[config.mk]
export PLATFORM = ihp-sg13g2
export DESIGN_NAME = dm_arbiter_flat
export DESIGN_NICKNAME = d
export VERILOG_FILES = /design/src/rtl/dm_pkg.sv /design/src/rtl/dm_arbiter_if.sv /design/src/rtl/dm_arbiter_rr_pick.sv /design/src/rtl/dm_arbiter.sv /design/src/flat_wrapper.sv
export SDC_FILE = /design/constraint.sdc
export NUM_CORES = 1
export LEC_CHECK = 0
export BUFFER_PORTS_ARGS = -buffer_cell sg13g2_buf_2
export CORE_UTILIZATION = 52
export CTS_CLUSTER_SIZE = 4
export DETAILED_ROUTE_END_ITERATION = 8
export PLACE_DENSITY_LB_ADDON = 0.2
export SYNTH_ARGS = -nofsm -noshare
export SYNTH_HDL_FRONTEND = slang
export SYNTH_SLANG_ARGS = --single-unit
export TNS_END_PERCENT = 5
[constraint.sdc]
create_clock -name clock -period 3.5 [get_ports clock]
set_clock_uncertainty 0.05 [all_clocks]
set_input_delay 0.175 -clock clock [delete_from_list [all_inputs] [get_ports clock]]
set_output_delay 0.175 -clock clock [all_outputs]
set_load 0.01 [all_outputs]
[src/rtl/dm_pkg.sv]
// Shared defaults, FSM encoding and helpers for the data-memory arbiter.
package dm_pkg;

  localparam int NUM_CORES_DEF = 4;
  localparam int ADDR_W_DEF    = 16;
  localparam int DATA_W_DEF    = 8;
  localparam int MEM_LAT_DEF   = 1;
  localparam int CNT_W         = 3;

  typedef enum logic [1:0] {
    IDLE   = 2'd0,
    ACCESS = 2'd1,
    RDWAIT = 2'd2
  } state_e;

  function automatic int idx_width(input int n);
    return (n > 1) ? $clog2(n) : 1;
  endfunction

endpackage

[src/rtl/dm_arbiter_if.sv]
// Core-side request bus plus memory-side port of the arbiter, bundled as one interface.
interface dm_arbiter_if
  import dm_pkg::*;
#(
    parameter int NUM_CORES = NUM_CORES_DEF,
    parameter int ADDR_W    = ADDR_W_DEF,
    parameter int DATA_W    = DATA_W_DEF
);
    logic [NUM_CORES-1:0]        req;
    logic [NUM_CORES-1:0]        wren;
    logic [NUM_CORES*ADDR_W-1:0] addr;
    logic [NUM_CORES*DATA_W-1:0] wdata;
    logic [NUM_CORES-1:0]        gnt;
    logic [NUM_CORES-1:0]        rvalid;
    logic [DATA_W-1:0]           rdata;
    logic [ADDR_W-1:0]           mem_address;
    logic [DATA_W-1:0]           mem_data;
    logic                        mem_wren;
    logic [DATA_W-1:0]           mem_q;
    logic                        busy;

    modport slave (
        input  req, wren, addr, wdata, mem_q,
        output gnt, rvalid, rdata, mem_address, mem_data, mem_wren, busy
    );

    modport master (
        output req, wren, addr, wdata, mem_q,
        input  gnt, rvalid, rdata, mem_address, mem_data, mem_wren, busy
    );
endinterface

[src/rtl/dm_arbiter_rr_pick.sv]
// Round-robin winner selection: first requester after last_winner, wrapping around.
module rr_pick
  import dm_pkg::*;
#(
    parameter int NUM_CORES = NUM_CORES_DEF,
    parameter int IDX_W     = idx_width(NUM_CORES)
) (
    input  logic [NUM_CORES-1:0] req_i,
    input  logic [IDX_W-1:0]     last_winner_i,
    output logic [NUM_CORES-1:0] winner_o,
    output logic [IDX_W-1:0]     winner_idx_o
);
    logic             found;
    logic [IDX_W-1:0] cand_idx;

    // NOTE: every output and temporary gets a default first so no path infers a latch.
    always_comb begin
        winner_o     = '0;
        winner_idx_o = '0;
        found        = 1'b0;
        cand_idx     = '0;
        for (int k = 1; k <= NUM_CORES; k++) begin
            cand_idx = IDX_W'((int'(last_winner_i) + k) % NUM_CORES);
            if (!found && req_i[cand_idx]) begin
                found              = 1'b1;
                winner_o[cand_idx] = 1'b1;
                winner_idx_o       = cand_idx;
            end
        end
    end
endmodule

[src/rtl/dm_arbiter.sv]
// Round-robin arbiter granting NUM_CORES cores access to one single-port data memory.
module dm_arbiter
  import dm_pkg::*;
#(
    parameter int NUM_CORES = NUM_CORES_DEF,
    parameter int ADDR_W    = ADDR_W_DEF,
    parameter int DATA_W    = DATA_W_DEF,
    parameter int MEM_LAT   = MEM_LAT_DEF
) (
    input logic         clock,
    input logic         rst_n,
    dm_arbiter_if.slave bus
);
    localparam int IDX_W = idx_width(NUM_CORES);

    state_e               state_q, state_d;
    logic [IDX_W-1:0]     last_q, last_d, idx_q, idx_d;
    logic [ADDR_W-1:0]    addr_q, addr_d;
    logic [DATA_W-1:0]    wdata_q, wdata_d, rdata_q, rdata_d;
    logic                 wren_q, wren_d;
    logic [CNT_W-1:0]     cnt_q, cnt_d;
    logic [NUM_CORES-1:0] gnt_q, gnt_d, rvalid_q, rvalid_d;

    logic [NUM_CORES-1:0] pick_onehot;
    logic [IDX_W-1:0]     pick_idx;
    logic [ADDR_W-1:0]    addr_arr  [NUM_CORES];
    logic [DATA_W-1:0]    wdata_arr [NUM_CORES];

    for (genvar i = 0; i < NUM_CORES; i++) begin : g_slice
        assign addr_arr[i]  = bus.addr[i*ADDR_W +: ADDR_W];
        assign wdata_arr[i] = bus.wdata[i*DATA_W +: DATA_W];
    end

    rr_pick #(.NUM_CORES(NUM_CORES), .IDX_W(IDX_W)) u_pick (
        .req_i         (bus.req),
        .last_winner_i (last_q),
        .winner_o      (pick_onehot),
        .winner_idx_o  (pick_idx)
    );

    always_comb begin
        state_d  = state_q;
        last_d   = last_q;
        idx_d    = idx_q;
        addr_d   = addr_q;
        wdata_d  = wdata_q;
        wren_d   = wren_q;
        cnt_d    = cnt_q;
        rdata_d  = rdata_q;
        gnt_d    = '0;
        rvalid_d = '0;
        unique case (state_q)
            IDLE: begin
                if (|bus.req) begin
                    gnt_d   = pick_onehot;
                    idx_d   = pick_idx;
                    last_d  = pick_idx;
                    addr_d  = addr_arr[pick_idx];
                    wdata_d = wdata_arr[pick_idx];
                    wren_d  = bus.wren[pick_idx];
                    state_d = ACCESS;
                end
            end
            ACCESS: begin
                if (wren_q) begin
                    state_d = IDLE;
                end else begin
                    cnt_d   = CNT_W'(MEM_LAT);
                    state_d = RDWAIT;
                end
            end
            RDWAIT: begin
                // Address stays on mem_address until the counter drains, then mem_q is valid.
                if (cnt_q == '0) begin
                    rvalid_d[idx_q] = 1'b1;
                    rdata_d         = bus.mem_q;
                    state_d         = IDLE;
                end else begin
                    cnt_d = cnt_q - 1'b1;
                end
            end
            default: state_d = IDLE;
        endcase
    end

    // NOTE: the whole datapath is reset, not just control, because mem_address, mem_data and rdata must read 0 while rst_n is low.
    always_ff @(posedge clock or negedge rst_n) begin
        if (!rst_n) begin
            state_q  <= IDLE;
            last_q   <= IDX_W'(NUM_CORES - 1);
            idx_q    <= '0;
            addr_q   <= '0;
            wdata_q  <= '0;
            wren_q   <= 1'b0;
            cnt_q    <= '0;
            rdata_q  <= '0;
            gnt_q    <= '0;
            rvalid_q <= '0;
        end else begin
            // NOTE: non-blocking so every register samples the pre-edge values.
            state_q  <= state_d;
            last_q   <= last_d;
            idx_q    <= idx_d;
            addr_q   <= addr_d;
            wdata_q  <= wdata_d;
            wren_q   <= wren_d;
            cnt_q    <= cnt_d;
            rdata_q  <= rdata_d;
            gnt_q    <= gnt_d;
            rvalid_q <= rvalid_d;
        end
    end

    assign bus.gnt         = gnt_q;
    assign bus.rvalid      = rvalid_q;
    assign bus.rdata       = rdata_q;
    assign bus.mem_address = addr_q;
    assign bus.mem_data    = wdata_q;
    assign bus.mem_wren    = (state_q == ACCESS) && wren_q;
    assign bus.busy        = (state_q != IDLE);
endmodule

[src/flat_wrapper.sv]
// flat-port wrapper written by rule: the top's interface ports become plain ports
module dm_arbiter_flat import dm_pkg::*;
#(
    parameter int NUM_CORES = NUM_CORES_DEF,
    parameter int ADDR_W    = ADDR_W_DEF,
    parameter int DATA_W    = DATA_W_DEF,
    parameter int MEM_LAT   = MEM_LAT_DEF
)
  (clock, rst_n, bus_req, bus_wren, bus_addr, bus_wdata, bus_mem_q, bus_gnt, bus_rvalid, bus_rdata, bus_mem_address, bus_mem_data, bus_mem_wren, bus_busy);
  dm_arbiter_if #(.NUM_CORES(NUM_CORES), .ADDR_W(ADDR_W), .DATA_W(DATA_W)) bus_i ();
  input logic clock;
  input logic rst_n;
  input wire logic [$bits(bus_i.req)-1:0] bus_req;
  input wire logic [$bits(bus_i.wren)-1:0] bus_wren;
  input wire logic [$bits(bus_i.addr)-1:0] bus_addr;
  input wire logic [$bits(bus_i.wdata)-1:0] bus_wdata;
  input wire logic [$bits(bus_i.mem_q)-1:0] bus_mem_q;
  output wire logic [$bits(bus_i.gnt)-1:0] bus_gnt;
  output wire logic [$bits(bus_i.rvalid)-1:0] bus_rvalid;
  output wire logic [$bits(bus_i.rdata)-1:0] bus_rdata;
  output wire logic [$bits(bus_i.mem_address)-1:0] bus_mem_address;
  output wire logic [$bits(bus_i.mem_data)-1:0] bus_mem_data;
  output wire logic [$bits(bus_i.mem_wren)-1:0] bus_mem_wren;
  output wire logic [$bits(bus_i.busy)-1:0] bus_busy;
  assign bus_i.req = bus_req;
  assign bus_i.wren = bus_wren;
  assign bus_i.addr = bus_addr;
  assign bus_i.wdata = bus_wdata;
  assign bus_i.mem_q = bus_mem_q;
  assign bus_gnt = bus_i.gnt;
  assign bus_rvalid = bus_i.rvalid;
  assign bus_rdata = bus_i.rdata;
  assign bus_mem_address = bus_i.mem_address;
  assign bus_mem_data = bus_i.mem_data;
  assign bus_mem_wren = bus_i.mem_wren;
  assign bus_busy = bus_i.busy;
  dm_arbiter #(.NUM_CORES(NUM_CORES), .ADDR_W(ADDR_W), .DATA_W(DATA_W), .MEM_LAT(MEM_LAT)) u_core (.clock(clock), .rst_n(rst_n), .bus(bus_i));
endmodule
[ihp-sg13g2_excerpts/config.mk]
# From ihp-sg13g2/config.mk (excerpt)
# The design's config.mk overrides what is set with ?=.
export DONT_USE_CELLS += \
sg13g2_lgcp_1 \
sg13g2_sighold \
sg13g2_slgcp_1 \
sg13g2_dfrbp_2
export MIN_ROUTING_LAYER    ?= Metal2
export MAX_ROUTING_LAYER    ?= Metal5
[ihp-sg13g2_excerpts/tech.lef]
# From ihp-sg13g2/lef/sg13g2_tech.lef (excerpt)
LAYER Metal2
  TYPE ROUTING ;
  DIRECTION VERTICAL ;
  PITCH 0.48 ;
  WIDTH 0.20 ;
END Metal2
LAYER Metal3
  TYPE ROUTING ;
  DIRECTION HORIZONTAL ;
  PITCH 0.42 ;
  WIDTH 0.20 ;
END Metal3
LAYER Metal4
  TYPE ROUTING ;
  DIRECTION VERTICAL ;
  PITCH 0.48 ;
  WIDTH 0.20 ;
END Metal4
LAYER Metal5
  TYPE ROUTING ;
  DIRECTION HORIZONTAL ;
  PITCH 0.42 ;
  WIDTH 0.20 ;
END Metal5
# From ihp-sg13g2/lef/sg13g2_stdcell.lef (excerpt)
SITE CoreSite
  CLASS CORE ;
  SIZE 0.48 BY 3.78 ;
END CoreSite
[ihp-sg13g2_excerpts/setRC.tcl]
# From ihp-sg13g2/setRC.tcl (excerpt)
# kohm/um and pF/um, for estimates until the routed wires are extracted.
set_layer_rc -layer Metal2 -resistance 2.53519E-03 -capacitance 1.69121E-04
set_layer_rc -layer Metal3 -resistance 1.54329E-03 -capacitance 1.82832E-04
set_layer_rc -layer Metal4 -resistance 6.31424E-04 -capacitance 1.66454E-04
set_layer_rc -layer Metal5 -resistance 6.84051E-04 -capacitance 8.57431E-05
set_wire_rc -signal -resistance 2.07259E-03 -capacitance 1.73072E-04
set_wire_rc -clock -resistance 2.48603E-03 -capacitance 1.44812E-04
[ihp-sg13g2_excerpts/cells.lib]
/* An excerpt, not the whole library; the values are those that the flow read. Cells: for some kinds
   of gate, the type with the most total area after synthesis (run 1). It also covers part of the
   worst setup path after layout (run 1). Some of that path's arcs have their delay table, in full.
   Where several tables fit an arc's edges, the slowest sets its delay; tables that set no delay on
   this path are left out. Further tables are examples, with their first few index points only.
   Other cells, attributes and tables are omitted. */
/* ihp-sg13g2/lib/sg13g2_stdcell_typ_1p20V_25C.lib */
library (sg13g2_stdcell_typ_1p20V_25C) {
  delay_model : table_lookup;
  capacitive_load_unit (1,pf);
  leakage_power_unit : "1pW";
  time_unit : "1ns";
  voltage_unit : "1V";
  nom_temperature : 25;
  nom_voltage : 1.2;
  operating_conditions (sg13g2_stdcell_typ_1p20V_25C) {
    process : 1;
    temperature : 25;
    voltage : 1.2;
  }
  lu_table_template (TIMING_DELAY_7x7ds1) {
    variable_1 : input_net_transition;
    variable_2 : total_output_net_capacitance;
  }
  power_lut_template (passive_POWER_7x1ds1) {
    variable_1 : input_transition_time;
  }
  cell (sg13g2_a221oi_1) {
    area : 14.5152;
    cell_leakage_power : 157.856;
    pin (Y) {
      direction : "output";
      function : "!((A1*A2)+(B1*B2)+C1)";
      timing () {
        related_pin : "A2";
        timing_sense : negative_unate;
        timing_type : combinational;
        when : "(A1 * B1 * !B2 * !C1)";
        cell_rise (TIMING_DELAY_7x7ds1) {
          index_1 ("0.0186, 0.0966, 0.174, 0.3294, 0.6408, 1.263, 2.5074");
          index_2 ("0.001, 0.0234, 0.039, 0.0648, 0.108, 0.18, 0.3");
          values ( \
            "0.118621, 0.318279, 0.455509, 0.682144, 1.06126, 1.69295, 2.74547", \
            "0.148888, 0.349803, 0.48724, 0.714417, 1.09371, 1.72585, 2.77782", \
            "0.16945, 0.373222, 0.510878, 0.738071, 1.11769, 1.74922, 2.80309", \
            "0.200227, 0.415539, 0.554807, 0.782205, 1.16219, 1.79458, 2.84683", \
            "0.241427, 0.486626, 0.633852, 0.867223, 1.24912, 1.88153, 2.93511", \
            "0.2868, 0.592015, 0.759565, 1.01333, 1.41199, 2.05194, 3.10514", \
            "0.339234, 0.742133, 0.949066, 1.24206, 1.68704, 2.36914, 3.44898" \
          );
        }
      }
    }
    pin (A1) {
      direction : "input";
      capacitance : 0.00296655;
    }
    pin (A2) {
      direction : "input";
      capacitance : 0.00300247;
    }
    pin (B1) {
      direction : "input";
      capacitance : 0.00292453;
    }
    pin (B2) {
      direction : "input";
      capacitance : 0.00302059;
    }
    pin (C1) {
      direction : "input";
      capacitance : 0.0028559;
    }
  }
  cell (sg13g2_buf_1) {
    area : 7.2576;
    pin (X) {
      direction : "output";
      function : "A";
      timing () {
        related_pin : "A";
        timing_sense : positive_unate;
        timing_type : combinational;
        cell_rise (TIMING_DELAY_7x7ds1) {
          index_1 ("0.0186, 0.0966, 0.174, 0.3294, 0.6408, 1.263, 2.5074");
          index_2 ("0.001, 0.0234, 0.039, 0.0648, 0.108, 0.18, 0.3");
          values ( \
            "0.0497009, 0.115315, 0.158891, 0.230819, 0.350969, 0.551218, 0.884669", \
            "0.0829743, 0.149228, 0.192875, 0.26469, 0.385024, 0.585176, 0.91895", \
            "0.103788, 0.170779, 0.214343, 0.286279, 0.406452, 0.606907, 0.940268", \
            "0.132908, 0.202704, 0.246186, 0.317797, 0.437829, 0.63809, 0.971759", \
            "0.172056, 0.249008, 0.292117, 0.363637, 0.483223, 0.683356, 1.01661", \
            "0.224761, 0.315172, 0.358203, 0.429152, 0.5489, 0.747993, 1.08054", \
            "0.295565, 0.406667, 0.45348, 0.525325, 0.64542, 0.845755, 1.1786" \
          );
        }
      }
    }
    pin (A) {
      direction : "input";
      capacitance : 0.00226339;
    }
  }
  cell (sg13g2_dfrbpq_1) {
    area : 48.9888;
    cell_leakage_power : 510.516;
    pin (Q) {
      direction : "output";
      function : "IQ";
    }
    pin (CLK) {
      direction : "input";
      capacitance : 0.00276968;
      internal_power () {
        rise_power (passive_POWER_7x1ds1) {
          index_1 ("0.0186, 0.0966");
          values ( \
            "0.0110468, 0.0106605" \
          );
        }
      }
    }
    pin (D) {
      direction : "input";
      capacitance : 0.00141962;
    }
    pin (RESET_B) {
      direction : "input";
      capacitance : 0.00508666;
    }
    ff (IQ,IQN) {
      clear : "RESET_B'";
      clocked_on : "CLK";
      next_state : "D";
    }
  }
  cell (sg13g2_nand4_1) {
    area : 10.8864;
    cell_leakage_power : 91.5718;
    pin (Y) {
      direction : "output";
      function : "!(A*B*C*D)";
      timing () {
        related_pin : "D";
        timing_sense : negative_unate;
        timing_type : combinational;
        cell_fall (TIMING_DELAY_7x7ds1) {
          index_1 ("0.0186, 0.0966, 0.174, 0.3294, 0.6408, 1.263, 2.5074");
          index_2 ("0.001, 0.0234, 0.039, 0.0648, 0.108, 0.18, 0.3");
          values ( \
            "0.0829563, 0.26089, 0.383439, 0.585524, 0.924268, 1.4886, 2.429", \
            "0.108794, 0.289985, 0.412895, 0.615797, 0.954387, 1.51909, 2.45905", \
            "0.1265, 0.313436, 0.436884, 0.639755, 0.978807, 1.54337, 2.48389", \
            "0.15249, 0.354015, 0.480567, 0.684932, 1.02435, 1.58912, 2.53059", \
            "0.187634, 0.422377, 0.557601, 0.77073, 1.11463, 1.68012, 2.62139", \
            "0.228723, 0.531543, 0.685669, 0.918641, 1.28188, 1.86062, 2.80524", \
            "0.284925, 0.693449, 0.885356, 1.15815, 1.56272, 2.18255, 3.1595" \
          );
        }
      }
    }
    pin (A) {
      direction : "input";
      capacitance : 0.00287103;
    }
    pin (B) {
      direction : "input";
      capacitance : 0.00301034;
    }
    pin (C) {
      direction : "input";
      capacitance : 0.00302907;
    }
    pin (D) {
      direction : "input";
      capacitance : 0.00299934;
    }
  }
}
# ---- After elaboration in Yosys (flattened, before gate mapping)
# Cells that the tools add are included.
dict set report word_totals {
  register_bits 50
  in_bits 114
  out_inout_bits 42
  wordCells 106
}
dict set report op_classes {
  add_sub_neg 5
  magnitude_cmp 12
  eq_ne 6
  muxes 48
  n_bitwise 4
  n_reduce_logical 21
}
# operator count
set ops {}
lappend ops {{$bmux 16 s2} 1}
lappend ops {{$mux 16} 2}
lappend ops {{$mux 4} 8}
lappend ops {{$lt 2x3->1 const B} 6}
lappend ops {{$bmux 8 s2} 1}
lappend ops {{$mux 8} 2}
lappend ops {{$mux 2} 7}
lappend ops {{$mux 1} 13}
lappend ops {{$or 4x4->4} 3}
lappend ops {{$bmux 1 s2} 5}
lappend ops {{$demux 1 s2} 5}
lappend ops {{$ge 2x1->1 const B} 5}
lappend ops {{$logic_and 1x1->1} 9}
lappend ops {{$mux 3} 2}
lappend ops {{$pmux 2 s3} 1}
lappend ops {{$pmux 3 s2} 1}
lappend ops {{$reduce_and 2->1} 3}
lappend ops {{$add 2x1->2 const B} 2}
lappend ops {{$add 2x2->2 const B} 2}
lappend ops {{$ne 2x1->1 const B} 2}
lappend ops {{$ne 2x2->1 const B} 2}
lappend ops {{$reduce_bool 2->1} 2}
lappend ops {{$reduce_or 4->1} 1}
lappend ops {{$ge 3x3->1 const B} 1}
lappend ops {{other kinds (8)} 10}

# ---- Logic depth before layout (Yosys ltp)
# Gate-level depths: netlist (run 1).
dict set report logic_depth {
  word_depth 17
  mapped_depth 10
  ltp_nobuf 6
}

# ---- By module
# A second synthesis (run 1) with hierarchy kept.
dict set report unflattened {
  hier_cells 195
  hier_area_um2 4853.4
}
# module n_inst cells_each area_each_um2 seq_area_each_um2
set by_module_without_submodules {}
lappend by_module_without_submodules {dm_arbiter 1 158 4523.3 2449.4}
lappend by_module_without_submodules {rr_pick 1 37 330.2 0.0}

# ---- Worst setup path after synthesis (run 1)
# No wires, ideal clock.
dict set report synth_timing {
  path_kind {input-to-reg}
  start {input port bus_req[1]}
  end {register u_core.addr_q[10] (netlist: u_core.bus.mem_address[10])}
  setup_ps 122
  arrival_time_ps 1070
  required_time_ps 3328
  setup_slack_ps 2257
  cell_stages 9
  n_path_buf 4
  path_cell_list {buf_16 -> nor2b_2 -> a21o_1 -> buf_4 -> a221oi_1 -> buf_8 -> buf_16 -> nand4_1 -> nand4_1}
}
dict set report synth_between {
  elab_chain_cells 16
  word_cells_on_any_way 27
  classes_between {mux (18); bitwise (1); reduce/logical (8)}
}
# element line_no
set synth_rtl {}
lappend synth_rtl {{from (decl)} flat_wrapper.sv:13} ;# input wire logic [$bits(bus_i.req)-1:0] bus_req;
lappend synth_rtl {{$bmux 1 s2} dm_arbiter_rr_pick.sv:24} ;# if (!found && req_i[cand_idx]) begin
lappend synth_rtl {{$mux 1 (not written as such)} dm_arbiter_rr_pick.sv:24}
lappend synth_rtl {{$mux 1} dm_arbiter_rr_pick.sv:24}
lappend synth_rtl {{$logic_not 1->1} dm_arbiter_rr_pick.sv:24}
lappend synth_rtl {{$logic_and 1x1->1} dm_arbiter_rr_pick.sv:24}
lappend synth_rtl {{$mux 1} dm_arbiter_rr_pick.sv:24}
lappend synth_rtl {{$logic_not 1->1} dm_arbiter_rr_pick.sv:24}
lappend synth_rtl {{$logic_and 1x1->1} dm_arbiter_rr_pick.sv:24}
lappend synth_rtl {{$mux 1} dm_arbiter_rr_pick.sv:24}
lappend synth_rtl {{$logic_not 1->1} dm_arbiter_rr_pick.sv:24}
lappend synth_rtl {{$logic_and 1x1->1} dm_arbiter_rr_pick.sv:24}
lappend synth_rtl {{$mux 2} dm_arbiter_rr_pick.sv:24}
lappend synth_rtl {{$not 2->3 (not written as such)} dm_arbiter.sv:58} ;# addr_d = addr_arr[pick_idx];
lappend synth_rtl {{$bmux 16 s2} dm_arbiter.sv:58}
lappend synth_rtl {{$mux 16 (not written as such) (2 in series)} dm_arbiter.sv:58}
lappend synth_rtl {{to (signal assigned)} dm_arbiter.sv:104} ;# addr_q <= addr_d;
lappend synth_rtl {{to (decl)} dm_arbiter.sv:18} ;# logic [ADDR_W-1:0] addr_q, addr_d;
# Several ways; a longest one is shown, not always the timed one. The select of a mux whose other input is x is not followed.
# A chain may end at the register's enable or synchronous reset.

# ---- Final worst setup path (run 1)
dict set report layout_timing {
  start {register u_core.last_q[1]}
  end {register u_core.addr_q[10] (netlist: u_core.bus.mem_address[10])}
}
dict set report layout_between {
  elab_chain_cells 17
  word_cells_on_any_way 29
  classes_between {add/sub (4); mux (18); bitwise (1); reduce/logical (6)}
}
# element line_no
set layout_rtl {}
lappend layout_rtl {{from (decl)} dm_arbiter.sv:17} ;# logic [IDX_W-1:0] last_q, last_d, idx_q, idx_d;
lappend layout_rtl {{from (signal assigned)} dm_arbiter.sv:90} ;# last_q <= IDX_W'(NUM_CORES - 1);
lappend layout_rtl {{from (signal assigned)} dm_arbiter.sv:102} ;# last_q <= last_d;
lappend layout_rtl {{$add 2x1->2} dm_arbiter_rr_pick.sv:23} ;# cand_idx = IDX_W'((int'(last_winner_i) + k) % NUM_CORES);
lappend layout_rtl {{$bmux 1 s2} dm_arbiter_rr_pick.sv:24}
lappend layout_rtl {{$mux 1 (not written as such)} dm_arbiter_rr_pick.sv:24}
lappend layout_rtl {{$mux 1} dm_arbiter_rr_pick.sv:24}
lappend layout_rtl {{$logic_not 1->1} dm_arbiter_rr_pick.sv:24}
lappend layout_rtl {{$logic_and 1x1->1} dm_arbiter_rr_pick.sv:24}
lappend layout_rtl {{$mux 1} dm_arbiter_rr_pick.sv:24}
lappend layout_rtl {{$logic_not 1->1} dm_arbiter_rr_pick.sv:24}
lappend layout_rtl {{$logic_and 1x1->1} dm_arbiter_rr_pick.sv:24}
lappend layout_rtl {{$mux 1} dm_arbiter_rr_pick.sv:24}
lappend layout_rtl {{$logic_not 1->1} dm_arbiter_rr_pick.sv:24}
lappend layout_rtl {{$logic_and 1x1->1} dm_arbiter_rr_pick.sv:24}
lappend layout_rtl {{$mux 2 *} dm_arbiter_rr_pick.sv:24}
lappend layout_rtl {{$not 2->3 (not written as such) *} dm_arbiter.sv:58}
lappend layout_rtl {{$bmux 16 s2 *} dm_arbiter.sv:58}
lappend layout_rtl {{$mux 16 (not written as such) * (2 in series)} dm_arbiter.sv:58}
# Every way passes the cells marked *; elsewhere a longest branch is shown, timed or not. The select of a mux whose other input is x is not followed.

# ---- The excerpt's cells in the synthesized netlist (run 1)
# lib_cell count area_um2
set synth_cells_by_type {}
lappend synth_cells_by_type {dfrbpq_1 50 2449.4}
lappend synth_cells_by_type {nand4_1 75 816.5}
lappend synth_cells_by_type {a221oi_1 51 740.3}
lappend synth_cells_by_type {buf_1 25 181.4}
lappend synth_cells_by_type {{other types (27)} 268 2895.7}
lappend synth_cells_by_type {total 469 7083.3}

# ---- Worst setup path after layout (run 1), arc by arc
# Extracted parasitics: loads include the wires, and delays are computed at the effective capacitance, not at the whole load.
dict set report layout_path_start {
  path_kind {reg-to-reg}
  launch_clk_at_ns 0.2290
}
# lib_cell arc edge_in_out input_wire_delay_ns input_slew_ns fanout load_pF cell_delay_ns out_arrival_ns
set layout_arcs {}
lappend layout_arcs {dfrbpq_1 {CLK -> Q} {rise -> fall} 0.0000 0.0477 5 0.0260 0.2287 0.4578}
lappend layout_arcs {nand2b_2 {A_N -> Y} {fall -> fall} 0.0004 0.0855 2 0.0120 0.1420 0.6002}
lappend layout_arcs {a21o_1 {A2 -> X} {fall -> fall} 0.0000 0.0572 7 0.0374 0.2129 0.8132}
lappend layout_arcs {a221oi_1 {A2 -> Y} {fall -> rise} 0.0004 0.1261 6 0.0283 0.4014 1.2150}
lappend layout_arcs {buf_1 {A -> X} {rise -> rise} 0.0002 0.4042 7 0.0371 0.2514 1.4666}
lappend layout_arcs {buf_1 {A -> X} {rise -> rise} 0.0009 0.1580 8 0.0409 0.2148 1.6822}
lappend layout_arcs {nand4_1 {D -> Y} {rise -> fall} 0.0010 0.1721 1 0.0051 0.1603 1.8434}
lappend layout_arcs {nand4_1 {D -> Y} {fall -> rise} 0.0001 0.1032 1 0.0035 0.0778 1.9214}
dict set report layout_path_end {
  arrival_time_ns 1.9214
  required_time_ns 3.5587
  setup_slack_ns 1.6373
}

==> summary.md, run 1 <==
| Metric | Value |
|---|---|
| FMAX | `537 MHz` |
| Share of cells above drive strength 1 | `25.9%` |
| Crit Path Category | `flop to flop` |
| Critical Path RT | `3.56 ns` |
| Post-Syn Area | `7080 sq um` |
| WL final | `18.6 mm` |
| Area of the multi-input gates | `~3600 sq um` |
| Most common cell after layout, fill and taps aside | `buf_2` |
| Syn Area/Cell | `roughly 15 sq um` |
| N_taps | `0` |
| CTS Hold Bufs | `0` |
| Leakage power | `339 nW` |
| FILL cells | `726` |
| # IOs | `between 150 and 200` |
| DRT iter0 DRCs | `453` |
| Syn nets | `583` |
| Storage cell area | `roughly 2400 sq um` |
| Max-fanout violation count | `0` |
| Area Overhead vs Synth | `18.1%` |
| GR Overflow Total | `0` |
| Vias post-DR | `4322` |
| Crit-path slowest cell | `a221oi_1` |
| Setup_tns | `0 ns` |
| Tot GR Track Use | `10.7%` |
| Initial DRT Pass Iterations | `4` |
| Worst setup SP type | `flop` |
| Largest net degree at the start of global routing | `9` |
| Yosys cell types | `31` |
| Avg Vias per Cell | `6.59` |
| Fin crit share | `53.2%` |
| Pre-CTS setup slack | `1.57 ns` |
| Seq cells post-synth | `50` |
| Maximum vdd drop | `between 10 and 15 mV` |
| Power Total | `between 2 and 3 mW` |
| First-pass GRT wire length | `28.6 mm` |
| Final net count | `766` |
| Worst Path Max Fanout | `8` |
| Power per cell area | `309 nW/um^2` |
| CTS Buf Count | `9` |
| Worst skew pair latency | `between 0.2 and 0.25 ns` |
| Max incr delay on CP | `0.40 ns` |
| Antenna viol nets, final | `0` |
| # diodes | `0` |
| Crit path from | `u_core.last_q[1]` |
| Rows | `30` |
| Register area share after synthesis | `34.6%` |
| Cell count after synthesis | `469` |
| Clock transition at the registers of the reported paths | `around 0.05 ns` |
| Port Buffers | `155` |
| Clock sink count | `50` |
| Die width | `roughly 150 um` |
| Initial Utilization | `53.8%` |
| Most frequent cells in the layout | `buf_2, buf_1, nand4_1` |
| Root buffer cell | `buf_4` |
| Final setup margin | `~1.6 ns` |
| RR Startpoint | `u_core.last_q[1]` |
| Final Setup Violations | `0` |
| HPWL after DPL | `15.4 mm` |
| Die area | `~23000 sq um` |
| CTS tree | `done` |
| Slew @ Worst Pin | `0.404 ns` |
| RSZ-0062 raised after global routing | `no` |
| Nature of the critical path endpoint | `flop` |
| Max-Cap Viols | `0` |
| Die H | `152 um` |
| Yosys Warn Count | `1` |
| Min cycle time layout | `1.86 ns` |
| Remaining DRCs | `0` |
| Hold Vio Cnt, Final | `0` |
| # Post-CTS Setup Buffers | `0` |
| HP Class | `input pin to async pin` |
| Core Area | `13200 sq um` |
| Bufs on Longest Clock Path | `2` |
| Max-slew violation count | `0` |
| Initial antenna violation count | `0` |
| Crit path cell chain | `nand2b_2, a21o_1, a221oi_1, buf_1, buf_1, nand4_1, nand4_1` |
| Routed WL per cell | `28.3 um` |
| H-tree depth | `3` |
| Vias in the first global route | `4277` |
| WP data arrival | `1.92 ns` |
| Status | `complete, no violations` |
| GPL Wtd Cong | `0.581` |
| Max_slew headroom | `83.9%` |
| Post-CTS sizing | `0` |
through the flow:
step | hold slack [ns] | utilization (%) | std cells | cell area, sq um
after floorplan | 0.192 | - | 469 | 7080
after CTS | 0.0559 | 63.5 | 656 | 8370
after detailed placement | 0.211 | 62.3 | 641 | 8200
after global routing | 0.0438 | 63.5 | 656 | 8370
after global placement | 0.208 | 62.3 | 641 | 8200
final | 0.0674 | 63.5 | 656 | 8370
layer usage:
| metal | share of wire, % | wire length [um] | vias up | global-route usage (%) |
|---|---|---|---|---|
| Metal4 | 5.6 | 1050 | 5 | 0.256 |
| Metal2 | 52 | 9610 | 1975 | 28.1 |
| Metal3 | 43 | 7890 | 181 | 15.9 |
| Metal1 | - | - | 2161 | - |
| Metal5 | 0.070 | 13 | - | 0 |
power breakdown:
group / internal, mW / switching [mW] / total [mW]
Clock: 0.100 / 0.132 / 0.233
Combinational: 0.471 / 0.684 / 1.16
Sequential: 1.11 / 0.0902 / 1.20
Total: 1.68 / 0.906 / 2.59
area by class of cell:
cell class	count	area share (%)
Clock inverter	6	0.390
Timing Repair Buffer	234	23.7
Sequential cell	50	29.3
Clock buffer	9	1.56
Multi-Input combinational cell	323	42.9
Inverter	34	2.25
Yosys cell counts, drive strengths merged:
master  instances  area (sq um)
dfrbpq         50          2450
nor2           11          83.5
nor2b          28           258
nor3            3          27.2
a21o           27           343
nand2          31           225
or4             1          14.5
a21oi           7          68.9
mux2           10           181
or3             1          12.7
nand3           3          27.2
and2            5          45.4
a22oi           2          21.7
nand2b          4          41.7
and3           27           343
nor4            1          10.9
or2             1          9.07
nand4          75           816
a221oi         51           740
buf            62           858
o21ai          35           318
inv            34           189
path summary, 6_finish.rpt:
path,slack [ns],cells past startpoint,endpoint
worst min-delay path,0.07,1,u_core.bus.mem_address[11]
worst min register to register,0.24,1,u_core.bus.rvalid[1]
min in group clock,0.07,2,u_core.bus.gnt[3]
worst max register to register,1.64,7,u_core.bus.mem_address[10]
worst max-delay path,1.64,7,u_core.bus.mem_address[10]
max in group asynchronous,2.53,4,u_core.last_q[1]
cells by family after synthesis:
family,Yosys count,share of synthesized area (%)
and+or+nand+nor,191,27.0
AOI/OAI and AO/OA,122,21.1
buffers and inverters,96,14.8
DFF,50,34.6
muxes,10,2.56
sequential cells by signal (all words and copies together), names as in the netlist:
name,cells
u_core.bus.mem_address,16
u_core.state_q,2
u_core.bus.rvalid,4
u_core.bus.rdata,8
u_core.bus.mem_data,8
u_core.cnt_q,3
u_core.wren_q,1
u_core.bus.gnt,4
u_core.idx_q,2
u_core.last_q,2
worst max-delay path, delay by kind of cell, from the launching register on:
kind            cells  cell delay [ns]
compound gates      2             0.61
simple gates        3             0.38
flops               1             0.23
buf+inv             2             0.46
No activity file was read; power rests on OpenSTA's default activity.
==> run 2: changes to the inputs <==
Settings changed: ABC_AREA set to 1, CORE_UTILIZATION 52 to 51.
Clock period 3.5 ns to 1.8 ns, I/O delays scaled along.
==> run 2 against run 1 <==
  * Non-clock buffer count fell by 19
  * Routed wire length shrank 17%
  * Die area decreased by 8.4%
  * Worst hold slack worse by 0.048 ns
  * Global-route usage is 0.80 points lower
==> summary.md, run 2 <==
| Metric | Value |
|---|---|
| Worst path depth | `13 (+6)` |
| R2R depth | `13 (+6)` |
| Max-Cap Viols | `0 (unchanged)` |
| Area leader, netlist | `dfrbpq_1` |
| Hold Vio Cnt, Final | `0 (unchanged)` |
| Syn nets | `554 (-5.0%)` |
| Area Overhead vs Synth | `26.9%` |
| Final setup margin | `0.134 ns (-1.50 ns)` |
| Sw Ratio | `38.9% (+3.9 points)` |
| Power per cell area | `797 nW/um^2 (+160%)` |
| Crit Path Category | `flop to flop` |
| Syn Area/Cell | `14.1 sq um (-6.8%)` |
| Max-fanout violation count | `0 (unchanged)` |
| Die H | `145 um (-4.3%)` |
| Top-area cell type share of the netlist area | `39.5% (+5.0 points)` |
| Top post-synthesis cells by area | `dfrbpq_1, nand2_2, nand2_1` |
| # IOs | `156 (unchanged)` |
| Initial DRT Pass Iterations | `4 (unchanged)` |
| Main flop type after synthesis | `dfrbpq_1` |
| Comb power frac | `54.1% (+9.5 points)` |
| Most frequent cells in the layout | `buf_2, nand2_1, nand2_2, nand3_1, dfrbpq_1` |
| Post-DP Area | `7570 sq um (-7.8%)` |
| Worst setup SP type | `flop` |
| Max reg flops | `16 (unchanged)` |
| CTS tree | `done` |
| Routed WL per cell | `24.0 um (-15%)` |
| Max incr delay on CP | `0.25 ns (-0.15 ns)` |
| Most used routing layer | `Metal2` |
| Buf/Inv on CP | `4 (+2)` |
| Fin crit share | `92.6% (+39 points)` |
| H-tree depth | `3 (unchanged)` |
| Cell count after synthesis | `440 (-6.2%)` |
| CTS Buf Count | `9 (unchanged)` |
| # diodes | `0 (unchanged)` |
| Rows | `28 (-6.7%)` |
| Die width | `145 um (-4.3%)` |
| Status | `complete, no violations` |
| WHS Path Cells | `2` |
| Hold Slack | `0.0194 ns (-0.0480 ns)` |
| Most common cell after layout, fill and taps aside | `buf_2` |
| Design Area, Final | `7860 sq um (-6.1%)` |
| Post-synthesis xor/xnor area fraction | `0% (unchanged)` |
| Antenna viol nets, final | `0 (unchanged)` |
| Remaining DRCs | `0 (unchanged)` |
| Critical Path RT | `1.86 ns (-1.70 ns)` |
| Clock Power Share | `7.1% (-1.9 points)` |
| Synth cell count leaders | `nand2_1, nand2_2, nand3_1` |
| Pre-CTS setup slack | `0.0621 ns (-1.51 ns)` |
| Post-Syn Area | `6190 sq um (-13%)` |
| Tot GR Track Use | `9.86% (-0.80 points)` |
| Final core occ | `67.5% (+4.0 points)` |
| Sw Pwr | `2.44 mW (+170%)` |
| Vias in the first global route | `3722 (-13%)` |
| First-pass GRT wire length | `24.1 mm (-16%)` |
| Avg Vias per Cell | `5.41 (-18%)` |
| Pint | `3.83 mW (+130%)` |
| Worst Path Max Fanout | `8 (unchanged)` |
| Max_slew headroom | `89.0% (+5.1 points)` |
| Setup_tns | `0 ns (unchanged)` |
| Initial Utilization | `53.2% (-0.53 points)` |
| HPWL after DPL | `12.9 mm (-16%)` |
| Die area | `21100 sq um (-8.4%)` |
| GR Util Metal3 | `16.2% (+0.36 points)` |
| Max-slew violation count | `0 (unchanged)` |
| Nature of the critical path endpoint | `flop` |
| Min cycle time layout | `1.67 ns (-0.196 ns)` |
| RSZ-0062 raised after global routing | `no` |
| Register area share after synthesis | `39.5% (+5.0 points)` |
| Simple-Gate Fraction of Synth Area | `45.5% (+18 points)` |
| Vias post-DR | `3474 (-20%)` |
| Crit path cell chain | `inv_4, nor2_1, nor2_2, nand2_1, nand2_2, o21ai_1, buf_4, buf_2, buf_1, nand3_1, nand2_2, nand2_1, nand3_1` |
| Seq cells post-synth | `50 (unchanged)` |
| N_taps | `0 (unchanged)` |
| Post-synthesis mux area share | `2.34% (-0.22 points)` |
| Clock sink count | `50 (unchanged)` |
| HP Class | `input pin to flop` |
| FMAX | `600 MHz (+12%)` |
| Leakage power | `281 nW (-17%)` |
| Clock transition at the registers of the reported paths | `0.05 ns (about the same)` |
| Bufs on Longest Clock Path | `2 (unchanged)` |
| Sequential Power Share | `38.7% (-7.7 points)` |
| GR Layer Usage Metal4 | `0.0872% (-0.17 points)` |
| GPL Wtd Cong | `0.596 (+2.7%)` |
| Dpl cells | `620 (-3.3%)` |
| Final Setup Violations | `0 (unchanged)` |
| Yosys cell types | `21 (-32%)` |
| GR Overflow Total | `0 (unchanged)` |
| Maximum vdd drop | `15.4 mV (+26%)` |
| WP data arrival | `1.73 ns (-0.19 ns)` |
| Finished Layout Cells | `642 (-2.1%)` |
| Core Area | `11600 sq um (-12%)` |
| Top Family by Delay on Critical Path | `simple AND/OR/NAND/NOR gates` |
| Worst skew pair latency | `0.24 ns (about the same)` |
| Largest family of logic cells by synthesized area | `simple AND/OR/NAND/NOR gates` |
| Slew @ Worst Pin | `0.275 ns (-0.129 ns)` |
| Final net count | `752 (-1.8%)` |
| Power Total | `6.27 mW (+140%)` |
| Crit-path slowest cell | `dfrbpq_2` |
| Initial antenna violation count | `0 (unchanged)` |
| Metal2 usage | `24.1% (-4.0 points)` |
| Share of cells above drive strength 1 | `43.0% (+17 points)` |
| Post-synthesis compound-gate area fraction | `2.84% (-18 points)` |
| WL final | `15.4 mm (-17%)` |
| Port Buffers | `155 (unchanged)` |
| Top-count cell post-synth | `nand2_1` |
| Root buffer cell | `buf_4` |
| Largest net degree at the start of global routing | `9 (unchanged)` |
| Yosys Warn Count | `1 (unchanged)` |
| DRT iter0 DRCs | `184 (-59%)` |
[run 2: changes by cell type after synthesis, sizes merged, moves of 10 or more]
| cell | delta |
|---|---|
| nand2 | +163 |
| nand3 | +79 |
| nand4 | -75 |
| a221oi | -51 |
| buf | -34 |
| o21ai | -28 |
| and3 | -27 |
| a21o | -26 |
| nor2b | -26 |
| inv | -16 |
| nor2 | +14 |
| nor3 | +10 |
[run 2: layout make-up]
type | count | area (sq um)
Inverter | 18 | 116
Timing Repair Buffer | 215 | 1990
Sequential cell | 50 | 2450
Clock buffer | 9 | 131
Fill cell | 643 | 3780
Multi-Input combinational cell | 344 | 3140
Clock inverter | 6 | 32.7
[run 2: per-layer routing]
layer / routed length [um] / vias up
Metal1: - / 1860
Metal2: 7900 / 1533
Metal3: 7070 / 75
Metal4: 399 / 6
Metal5: 15 / -
[run 2: cells by family after synthesis]
kind of cell,count (synthesis)
flip-flops,50
AO/OA/AOI/OAI,19
AND/OR/NAND/NOR,317
multiplexers,8
buffers and inverters,46
[run 2: timing repair]
action / CTS / global route
hold buffers: 2 / 4
setup buffers: 0 / 1
resized for setup: 0 / 8
endpoints found under the setup margin: 0 / 27
hold endpoints to repair: 2 / 5
[run 2: final timing paths]
path | startpoint | end | slack, ns
setup / recovery | u_core.last_q[0] | u_core.bus.mem_data[1] | 0.13
hold / removal | bus_mem_q[7] | u_core.bus.rdata[7] | 0.02
setup reg to reg | u_core.last_q[0] | u_core.bus.mem_data[1] | 0.13
hold reg to reg | u_core.cnt_q[2] | u_core.cnt_q[2] | 0.23
max in group asynchronous | rst_n | u_core.bus.rdata[7] | 0.81
min in group asynchronous | rst_n | u_core.bus.mem_address[8] | 0.37
[run 2: power groups by stage]
stage | Clock, mW | Combinational, mW | Sequential, mW
CTS | 0.453 | 3.36 | 2.42
global route | 0.498 | 3.80 | 2.47
floorplan | 0 | 2.67 | 2.46
finish | 0.447 | 3.39 | 2.43
detailed placement | 0 | 3.35 | 2.44
global placement | 0 | 3.25 | 2.43
==> run 3: changes to the inputs <==
Settings changed: REMOVE_ABC_BUFFERS set to 1.
==> run 3 against run 2 <==
  * Critical path depth unchanged
  * Highest routed layer is now Metal4
  * Register-to-register slack gained 0.03 ns
  * Largest power group unchanged
  * Sequential cell count unchanged
  * Via count is 0.92% lower
  * Count of clock-buffer cells in the layout did not move
  * Cell area is 0.14% higher
  * Global-route usage decreased by 0.41 points
  * Largest cell class unchanged
  * Core utilization rose by 0.094 points
  * Final cell count grew 0.78%
  * Maximum frequency is 1.7% higher
  * Sequential power about the same
==> summary.md, run 3 (synthesis results as in run 2) <==
| Metric | Value |
|---|---|
| Crit Path Category | `flop to flop` |
| DRT iter0 DRCs | `234 (+27%)` |
| Clock transition at the registers of the reported paths | `0.05 ns (about the same)` |
| GR Overflow Total | `0 (unchanged)` |
| Metal2 wire length | `7.95 mm (+0.73%)` |
| Initial antenna violation count | `0 (unchanged)` |
| Initial DRT Pass Iterations | `7 (+3)` |
| Clock sink count | `50 (unchanged)` |
| Power Total | `6.25 mW (-0.30%)` |
| Vias in the first global route | `3580 (-3.8%)` |
| Bufs on Longest Clock Path | `2 (unchanged)` |
| HPWL after DPL | `12.6 mm (-2.8%)` |
| Power per cell area | `794 nW/um^2 (-0.43%)` |
| Leakage power | `283 nW (+0.80%)` |
| Hold Vio Cnt, Final | `0 (unchanged)` |
| Post-DP Area | `7570 sq um (about the same)` |
| Largest net degree at the start of global routing | `9 (unchanged)` |
| Slew @ Worst Pin | `0.283 ns (+0.00771 ns)` |
| Routed WL per cell | `23.3 um (-2.8%)` |
| Avg Vias per Cell | `5.32 (-1.7%)` |
| # IOs | `156 (unchanged)` |
| Fin crit share | `91.0% (-1.5 points)` |
| Routed length on Metal4 | `380 um (-4.8%)` |
| Worst setup SP type | `flop` |
| Max-slew violation count | `0 (unchanged)` |
| Finished Layout Cells | `647 (+0.78%)` |
| Final Setup Violations | `0 (unchanged)` |
| Vias post-DR | `3442 (-0.92%)` |
| Metal3 WL | `6.73 mm (-4.8%)` |
| Share of cells above drive strength 1 | `41.7% (-1.3 points)` |
| Final setup margin | `0.161 ns (+0.0274 ns)` |
| Design Area, Final | `7870 sq um (+0.14%)` |
| Dpl cells | `623 (+0.48%)` |
| Nature of the critical path endpoint | `flop` |
| Die H | `145 um (unchanged)` |
| First-pass GRT wire length | `23.1 mm (-4.4%)` |
| WP data arrival | `1.70 ns (-0.03 ns)` |
| WL final | `15.1 mm (-2.1%)` |
| Max-Cap Viols | `0 (unchanged)` |
| Remaining DRCs | `0 (unchanged)` |
| Maximum vdd drop | `19.1 mV (+24%)` |
| Max-fanout violation count | `0 (unchanged)` |
| Rows | `28 (unchanged)` |
| Worst skew pair latency | `0.23 ns (about the same)` |
| Root buffer cell | `buf_4` |
| Min cycle time layout | `1.64 ns (-0.0274 ns)` |
| Die width | `145 um (unchanged)` |
| Most common cell after layout, fill and taps aside | `buf_2` |
| CTS tree | `done` |
| Pre-CTS setup slack | `0.0669 ns (+0.00489 ns)` |
| Most frequent cells in the layout | `buf_2, nand2_1, nand2_2, nand3_1, dfrbpq_1` |
| N_taps | `0 (unchanged)` |
| Antenna viol nets, final | `0 (unchanged)` |
| Max reg flops | `16 (unchanged)` |
| Worst Path Max Fanout | `8 (unchanged)` |
| Core Area | `11600 sq um (unchanged)` |
| Final net count | `757 (+0.66%)` |
| Max_slew headroom | `88.7% (-0.31 points)` |
| GPL Wtd Cong | `0.593 (-0.60%)` |
| FMAX | `610 MHz (+1.7%)` |
| Tot GR Track Use | `9.45% (-0.41 points)` |
| CTS Buf Count | `9 (unchanged)` |
| Port Buffers | `155 (unchanged)` |
| H-tree depth | `3 (unchanged)` |
| HP Class | `input pin to flop` |
| Status | `complete, no violations` |
| Die area | `21100 sq um (unchanged)` |
| Initial Utilization | `53.2% (unchanged)` |
| Area Overhead vs Synth | `27.0%` |
| # diodes | `0 (unchanged)` |
| Critical Path RT | `1.86 ns (about the same)` |
-- run 3: changes by cell type in the layout (fill, tap and decap cells not counted) --
cell	delta
dfrbpq_2	-1
buf_1	+10
buf_2	-4
dfrbpq_1	+1
buf_8	-1
-- run 3: final timing paths --
path,end,startpoint,slack (ns),depth (start not counted)
worst max-delay path,u_core.bus.mem_address[4],u_core.last_q[0],0.16,13
worst min-delay path,u_core.bus.rdata[1],bus_mem_q[1],0.01,2
worst max register to register,u_core.bus.mem_address[4],u_core.last_q[0],0.16,13
worst min register to register,u_core.cnt_q[2],u_core.cnt_q[2],0.22,2
max in group asynchronous,u_core.bus.mem_address[14],rst_n,1.12,3
min in group asynchronous,u_core.bus.rdata[0],rst_n,0.05,1
-- run 3: area by class of cell --
type	count	area (sq um)
clock buffers	9	131
clock inverters	6	32.7
fillers	624	3760
inverters	18	116
multi-input cells	344	3140
flip-flops and latches	50	2450
repair buffers	220	2000
-- run 3: what timing repair did --
action | CTS | global route
hold buffers | 0 | 6
setup buffers | 0 | 3
endpoints found under the setup margin | 0 | 13
gates resized for setup | 0 | 4
endpoints found under the hold margin | 0 | 6
-- run 3: routing by layer --
layer / GRT usage (%) / part of all wire (%) / vias up
Metal1: - / - / 1875
Metal3: 15.2 / 45 / 68
Metal4: 0.218 / 2.5 / 0
Metal5: 0 / 0 / -
Metal2: 23.5 / 53 / 1499
-- run 3: where the power goes --
group | switching [mW] | internal, mW | total [mW]
logic | 2.01 | 1.39 | 3.40
registers | 0.175 | 2.23 | 2.41
clock network | 0.245 | 0.195 | 0.440
-- run 3: critical path, stage by stage, from the launching register on --
cell	delay (ns)
dfrbpq_1	0.21
buf_4	0.12
nor2_2	0.08
nor2_2	0.05
nand2_1	0.05
nand2_2	0.07
o21ai_1	0.22
buf_8	0.14
buf_1	0.13
buf_2	0.15
nand3_1	0.11
nand2_2	0.05
nand2_1	0.05
nand3_1	0.04
-- run 3: stage by stage --
step                      hold WS [ns]  utilization [%]   TNS [ns]
final                           0.0142             67.6          0
after global routing           0.00510             67.6  -0.000520
after CTS                     0.000499             66.5          0
after detailed placement         0.209             65.1          0
after global placement           0.206             65.1          0
after floorplan                  0.137                -     -45.40
